$ cat config.mk
export PLATFORM = ihp-sg13g2
export DESIGN_NAME = out_rx
export DESIGN_NICKNAME = d
export VERILOG_FILES = /design/src/rtl/out_rx.sv
export SDC_FILE = /design/constraint.sdc
export NUM_CORES = 1
export LEC_CHECK = 0
export BUFFER_PORTS_ARGS = -buffer_cell sg13g2_buf_2
export CORE_MARGIN = 20
export CORE_UTILIZATION = 30
export CTS_CLUSTER_DIAMETER = 50
export DETAILED_ROUTE_END_ITERATION = 7
export PLACE_DENSITY = 0.57
export SYNTH_ARGS = -nofsm -noshare
export SYNTH_HDL_FRONTEND = slang
export SYNTH_SLANG_ARGS = --single-unit
$ cat constraint.sdc
create_clock -name clk -period 1.4 [get_ports clk]
set_input_delay 0.35 -clock clk [delete_from_list [all_inputs] [get_ports clk]]
set_output_delay 0.35 -clock clk [all_outputs]
set_load 0.02 [all_outputs]
$ cat src/rtl/out_rx.sv
// out_rx: toggle-handshake byte receiver feeding a small FIFO with a
// valid/ready read port, plus sticky overflow and end-of-transmission flags.
// Optional feature: define OUT_RX_EOT_EN to enable the EOT_BYTE detector on
// the done output. With the macro undefined, done is tied low.
module out_rx #(
    parameter int         DEPTH       = 16,
    parameter int         SYNC_STAGES = 2,
    parameter logic [7:0] EOT_BYTE    = 8'h04
) (
    input  logic                     clk,
    input  logic                     rst_n,
    input  logic [7:0]               in_dat,
    input  logic                     in_ctl,
    output logic                     m_valid,
    input  logic                     m_ready,
    output logic [7:0]               m_data,
    output logic [$clog2(DEPTH):0]   level,
    output logic                     overflow,
    output logic                     done
);

    localparam int             AW      = $clog2(DEPTH);
    localparam logic [AW:0]    FULL_LV = (AW+1)'(DEPTH);
    localparam logic [AW:0]    LV_ONE  = (AW+1)'(1);
    localparam logic [AW-1:0]  PTR_ONE = AW'(1);

    logic [SYNC_STAGES-1:0] sync_q;
    logic                   hist_q;
    logic                   strobe;
    logic [7:0]             mem [DEPTH];
    logic [AW-1:0]          wr_ptr;
    logic [AW-1:0]          rd_ptr;
    logic [AW:0]            cnt;
    logic                   full;
    logic                   pop;
    logic                   push;

    // Synchronize the sender toggle and keep one history flop for edge detect
    always_ff @(posedge clk or negedge rst_n) begin
        if (!rst_n) begin
            sync_q <= '0;
            hist_q <= 1'b0;
        end else begin
            sync_q <= {sync_q[SYNC_STAGES-2:0], in_ctl};
            hist_q <= sync_q[SYNC_STAGES-1];
        end
    end

    // Any level change seen at the synchronizer output is one new byte
    always_comb begin
        strobe = sync_q[SYNC_STAGES-1] ^ hist_q;
        full   = (cnt == FULL_LV);
        pop    = m_valid & m_ready;
        // A full FIFO still accepts the byte when the head leaves on the same edge
        push   = strobe & (~full | pop);
    end

    // FIFO storage holds data only, so it carries no reset
    always_ff @(posedge clk) begin
        if (push) begin
            mem[wr_ptr] <= in_dat;
        end
    end

    // Pointers wrap naturally at DEPTH; occupancy tracks push/pop balance
    always_ff @(posedge clk or negedge rst_n) begin
        if (!rst_n) begin
            wr_ptr <= '0;
            rd_ptr <= '0;
            cnt    <= '0;
        end else begin
            if (push) begin
                wr_ptr <= wr_ptr + PTR_ONE;
            end
            if (pop) begin
                rd_ptr <= rd_ptr + PTR_ONE;
            end
            case ({push, pop})
                2'b10:   cnt <= cnt + LV_ONE;
                2'b01:   cnt <= cnt - LV_ONE;
                default: cnt <= cnt;
            endcase
        end
    end

    // Sticky drop indicator: strobe arrived with no room and no pop to make room
    always_ff @(posedge clk or negedge rst_n) begin
        if (!rst_n) begin
            overflow <= 1'b0;
        end else if (strobe && full && !pop) begin
            overflow <= 1'b1;
        end
    end

`ifdef OUT_RX_EOT_EN
    // Sticky end-of-transmission: set even when the EOT byte itself is dropped
    always_ff @(posedge clk or negedge rst_n) begin
        if (!rst_n) begin
            done <= 1'b0;
        end else if (strobe && (in_dat == EOT_BYTE)) begin
            done <= 1'b1;
        end
    end
`else
    assign done = 1'b0;
`endif

    // Read port is driven purely from registered occupancy and head pointer
    always_comb begin
        level   = cnt;
        m_valid = (cnt != '0);
        m_data  = m_valid ? mem[rd_ptr] : 8'h00;
    end

endmodule
==> results.ini, run 1 <==
[worst_setup_path]
end_kind = primary output
critPathMaxFanout = 5
cp.arrival_ps = 1400
rrSetupSlack_ps = 180
worstSetupPathType = register to primary output
cp.required_ps = 1050
cp-start-kind = register

[synthesis]
yosysWarningCount = 1
yosysUniqueCellTypes = 28
ys_seq_elements = 145
synth_common_cells = 145 x dfrbpq_1, 139 x mux2_1, 32 x mux4_1
synth_top_area_share_pct = 56.4
synth.most_common_cell = dfrbpq_1
avgSynthCellArea_sq_um = 26.6
synth_top_area_cell = dfrbpq_1
syn-instance-count = 474
synth_area_sq_um = 12600
ys_seq_area_share_pct = 56.4
ys.flop_type = dfrbpq_1
synth.area.top_cells = dfrbpq_1 56%, mux2_1 20%, mux4_1 9.7%

[layout]
final_util_pct = 38.8
fin_cells = 714
area_growth_pct = 26.3
layout.nets = 713
n_antenna_cell = 0
layout-drive-gt1-share_pct = 17.6

[global_routing]
grt_max_degree = 17
grt_pass1_wl_um = 34000
grt_usage_pct = 5.00
antenna_found_initial = 0
grt_pass1_vias = 4670
grt_remaining_overflow = 0

[detailed_routing]
wl_metal2_um = 11800
drt-initial-drc-count = 147
ant_nets = 0
wl_per_cell_um = 30.8
route.metal4.wl_um = 159
vias = 4107
first_pass_iters = 4
via_per_inst = 5.75
post-route-drc-count = 0
dr_wl_metal3_um = 10000
wirelength_um = 22000

[clock_network]
cts_hold_buf = 0
clock_latency_ps = 370
cts_tree = built
path_clk_slew_ps = 30
cts-root-buf = buf_8
numCtsBuffers = 49
clock_path_buffers = 3
clock_sinks = 145
cts_max_level = 5

[timing]
rsz0062_at_grt = true
min_period_ps = 1750
worst_pin_slew_ps = 286
hold_viol = 0
setup_ws_ps = -353
report.final.slew_viol_count = 0
fin_skew_ps = 4.26
max_freq_mhz = 571
drv_fanout = 1
setup_violations = 8
maxSlewHeadroom_pct = 88.6
period_share_pct = 125

[power]
ir_drop_v = 0.0235
power_density_nw_per_um2 = 1260
p_leak_nw = 1690

[floorplanning]
coreArea_sq_um = 41000
io_pins = 28
fp-row-count = 53
die_area_sq_um = 59900
start_util_pct = 30.7
tapCellCount = 0
die_y_um = 245
fp.dieW_um = 245

[run_status]
status = finished with violations
violations = max-fanout violations, negative setup slack

[min_path]
hp-class = input port to register

[placed_design]
place_congestion = 0.485
dp_cells = 643
port_buffers = 26
dp_hpwl_um = 15900

[job]
cap_violations = 0

==> final timing paths <==
check	from	endpoint	cells after the start
worst max-delay path	rd_ptr[1]$_DFFE_PN0P_	m_data[0]	7
worst min-delay path	in_ctl	sync_q[0]$_DFF_PN0_	1
worst max register to register	level[1]$_DFFE_PN0P_	mem[7][7]$_DFFE_PP_	7
worst min register to register	sync_q[0]$_DFF_PN0_	sync_q[1]$_DFF_PN0_	0
max in group asynchronous	rst_n	rd_ptr[3]$_DFFE_PN0P_	2
min in group asynchronous	rst_n	level[3]$_DFFE_PN0P_	1
==> cells by family after synthesis <==
family                 count (synthesis)  share of synthesized area, %
buffers and inverters                 57                          5.72
AO/OA/AOI/OAI                         29                          2.19
multiplexers                         171                          29.7
XOR/XNOR                              13                          1.50
AND/OR/NAND/NOR                       57                          4.31
other                                  2                         0.115
flip-flops                           145                          56.4
==> state kept, by name, summed over array words and instances (netlist names) <==
name	flops
mem	128
overflow	1
level	5
rd_ptr	4
sync_q	2
wr_ptr	4
hist_q	1
==> area by class of cell <==
cell class | count | area (sq um)
sequential | 145 | 7110
clock inverter | 15 | 81.6
clock buffer | 49 | 1500
timing repair buffer | 103 | 1470
tie | 129 | 936
multi-input combinational | 270 | 4770
inverter | 3 | 16.3
fill | 2447 | 25100
==> cells in the final DEF (no fill, tap or decap), types with 2 or more instances in the layout <==
cell type / count
dfrbpq_1: 140
nand4_1: 7
nand3b_1: 2
o21ai_1: 18
nand2_1: 3
inv_1: 18
buf_2: 26
and2_1: 3
nand2b_1: 9
nand3_1: 19
a21oi_1: 4
nor2_1: 3
nor2b_1: 6
xor2_1: 3
dfrbpq_2: 5
mux4_1: 32
xnor2_1: 10
tiehi: 128
a21oi_2: 6
buf_1: 39
buf_16: 19
buf_8: 67
mux2_1: 139
==> worst max-delay path, cell delays in order (launching register included) <==
cell and delay, ps:
dfrbpq_2 210, buf_8 110, buf_16 80, mux4_1 220, mux2_1 140, o21ai_1 120
a21oi_2 60, buf_8 90
==> per-layer routing <==
layer	GRT usage, %	part of all wire [%]	vias up
Metal1	-	-	2213
Metal2	12.2	54	1866
Metal3	8.23	46	28
Metal4	0	0.72	0
Metal5	0	0	-
==> repair_timing <==
| item | 4_1_cts | 5_1_grt |
|---|---|---|
| setup buffers | 8 | 5 |
| cloned | 0 | 0 |
| setup endpoints to repair | 9 | 144 |
| resized for setup | 26 | 6 |
| pin swaps | 7 | 3 |
==> metrics by stage <==
step / power, mW / hold WS (ps) / area (sq um) / setup WS [ps] / TNS (ps)
floorplan: 13.0 / 184 / 13500 / 20.3 / 0
global placement: 14.5 / 185 / 14000 / -87.5 / -305
detailed placement: 14.7 / 184 / 14000 / -116 / -415
CTS: 20.0 / 44.2 / 15800 / -396 / -16480
global route: 20.9 / 35.2 / 15900 / -458 / -3560
finish: 20.0 / 72.8 / 15900 / -353 / -2640
==> where the power goes <==
group | switching (mW) | total, mW | internal (mW)
logic | 2.23 | 5.90 | 3.67
registers | 0.765 | 9.17 | 8.40
clock network | 1.47 | 4.89 | 3.42
No activity file was read; power rests on OpenSTA's default activity.
==> run 2, diff against run 1 <==
--- a/config.mk
+++ b/config.mk
@@ -11,6 +11,7 @@
 export CTS_CLUSTER_DIAMETER = 50
 export DETAILED_ROUTE_END_ITERATION = 7
 export PLACE_DENSITY = 0.57
+export REMOVE_ABC_BUFFERS = 1
 export SYNTH_ARGS = -nofsm -noshare
 export SYNTH_HDL_FRONTEND = slang
 export SYNTH_SLANG_ARGS = --single-unit
==> run 2 against run 1 <==
Compared with the run above:
- the run still ends with max-fanout violations, negative setup slack unresolved
- clock skew increased by 0.76 ps
- routed wire length increased by 2.8%
- critical path depth is 1 lower
- clock power is essentially flat
- final cell count up 1.3%
- global-route usage rose by 0.15 points
- via count is 2.4% higher
==> results.ini, run 2 (synthesis results as in run 1) <==
[run_status]
status = finished with violations
violations = max-fanout violations, negative setup slack

[floorplanning]
fp-row-count = 53  ; unchanged
start_util_pct = 30.7  ; unchanged
fp.dieW_um = 245  ; unchanged
tapCellCount = 0  ; unchanged
die_y_um = 245  ; unchanged
die_area_sq_um = 59900  ; unchanged
io_pins = 28  ; unchanged
coreArea_sq_um = 41000  ; unchanged

[power]
p_leak_nw = 1690  ; -0.12%
power_density_nw_per_um2 = 1250  ; -0.29%
ir_drop_v = 0.00895  ; -62%

[clock_network]
cts_max_level = 5  ; unchanged
cts_tree = built
cts-root-buf = buf_8
path_clk_slew_ps = 30  ; about the same
clock_path_buffers = 3  ; unchanged
cts_hold_buf = 0  ; unchanged
clock_sinks = 145  ; unchanged
numCtsBuffers = 49  ; unchanged
clock_latency_ps = 370  ; about the same

[min_path]
hold_start = in_ctl
min_path_cells = 1  ; unchanged
hold_end = sync_q[0]$_DFF_PN0_
hp-class = input port to register

[placed_design]
place_congestion = 0.468  ; -3.4%
port_buffers = 26  ; unchanged
place_area_sq_um = 14000  ; about the same
dp_cells = 653  ; +1.6%
dp_hpwl_um = 16100  ; +1.1%

[layout]
layout-drive-gt1-share_pct = 17.3  ; -0.36 points
fin_area_sq_um = 15800  ; -0.41%
final_util_pct = 38.6  ; -0.16 points
area_growth_pct = 25.8
layout_common_cells = 142 x dfrbpq_1, 138 x mux2_1, 128 x tiehi
n_antenna_cell = 0  ; unchanged
fin_cells = 723  ; +1.3%
largest_register = mem
largest_reg_flops = 128  ; unchanged
layout.nets = 722  ; +1.3%
final_common_cell = dfrbpq_1

[timing]
maxSlewHeadroom_pct = 88.9  ; +0.26 points
hold_viol = 0  ; unchanged
final.setup.tns_ps = -2760  ; -113 ps
report.final.slew_viol_count = 0  ; unchanged
whs_ps = 68.3  ; -4.45 ps
fin_skew_ps = 5.03  ; +0.764 ps
rsz0062_at_grt = true
min_period_ps = 1780  ; +29.3 ps
max_freq_mhz = 561  ; -1.6%
drv_fanout = 1  ; unchanged
setup_ws_ps = -382  ; -29.3 ps
setup_violations = 8  ; unchanged
worst_pin_slew_ps = 279  ; -6.56 ps
period_share_pct = 127  ; +2.1 points

[detailed_routing]
vias = 4204  ; +2.4%
drt-initial-drc-count = 175  ; +19%
post-route-drc-count = 0  ; unchanged
ant_nets = 0  ; unchanged
via_per_inst = 5.81  ; +1.1%
wl_per_cell_um = 31.3  ; +1.5%
wirelength_um = 22600  ; +2.8%
first_pass_iters = 4  ; unchanged

[global_routing]
grt_pass1_vias = 4734  ; +1.4%
antenna_found_initial = 0  ; unchanged
grt_usage_pct = 5.16  ; +0.15 points
grt_pass1_wl_um = 34700  ; +1.9%
grt_max_degree = 17  ; unchanged
grt_remaining_overflow = 0  ; unchanged

[worst_setup_path]
worstSetupPathType = register to primary output
rrSetupSlack_ps = 50  ; -130 ps
cp.required_ps = 1050  ; about the same
rr_worst_depth = 8  ; +1
cp-start-kind = register
r2r-start = level[1]$_DFFE_PN0P_
cp.arrival_ps = 1430  ; +30 ps
reg2reg_to = mem[8][1]$_DFFE_PP_
end_kind = primary output
critPathMaxFanout = 6  ; +1

[job]
cap_violations = 0  ; unchanged

[run 2: cell count changes in the layout (fill, tap and decap cells not counted), sizes merged]
cell / before / now
buf: 152 / 161
[run 2: power breakdown]
| group | switching, mW | total [mW] | internal, mW |
|---|---|---|---|
| clock | 1.49 | 4.91 | 3.42 |
| combinational | 2.25 | 5.77 | 3.52 |
| sequential | 0.745 | 9.14 | 8.40 |
| total | 4.48 | 19.8 | 15.3 |
[run 2: per-stage QoR]
step                      total power, mW  setup WS [ps]
after floorplan                      12.8           -504
after global placement               14.5          -59.7
after detailed placement             14.6          -60.6
after CTS                            19.8           -384
after global routing                 20.7           -457
final                                19.8           -382
[run 2: critical path: stages (launching register included)]
cell and delay, ps:
dfrbpq_2 220, buf_8 120, mux4_1 250, mux2_1 120
o21ai_1 170, a21oi_1 80, buf_2 110
[run 2: worst max path at each step]
stage / slack (ps) / endpoint / from
floorplan: -500 / m_data[0] / rd_ptr[1]$_DFFE_PN0P_
global placement: -60 / mem[8][1]$_DFFE_PP_ / m_ready
detailed placement: -60 / mem[8][1]$_DFFE_PP_ / m_ready
CTS: -380 / m_data[5] / rd_ptr[1]$_DFFE_PN0P_
global route: -460 / m_data[0] / rd_ptr[1]$_DFFE_PN0P_
finish: -380 / m_data[5] / rd_ptr[1]$_DFFE_PN0P_
[run 2: what timing repair did]
item,in CTS,in global routing
endpoints found under the hold margin,0,0
gates resized for setup,14,8
pin swaps,4,7
setup buffers,2,4
endpoints found under the setup margin,9,42
[run 2: final cells by class]
cell class | instances | area (sq um)
flip-flops and latches | 145 | 7110
repair buffers | 112 | 1420
tie cells | 129 | 936
clock buffers | 49 | 1500
multi-input cells | 270 | 4760
fillers | 2455 | 25100
clock inverters | 15 | 81.6
inverters | 3 | 16.3
[run 2: layer usage]
layer	vias up	global-route usage, %	wire (um)	part of all wire [%]
Metal4	0	0.231	558	2.5
Metal5	-	0	0	0
Metal2	1918	13.3	12600	56
Metal3	56	7.76	9400	42
Metal1	2230	-	-	-
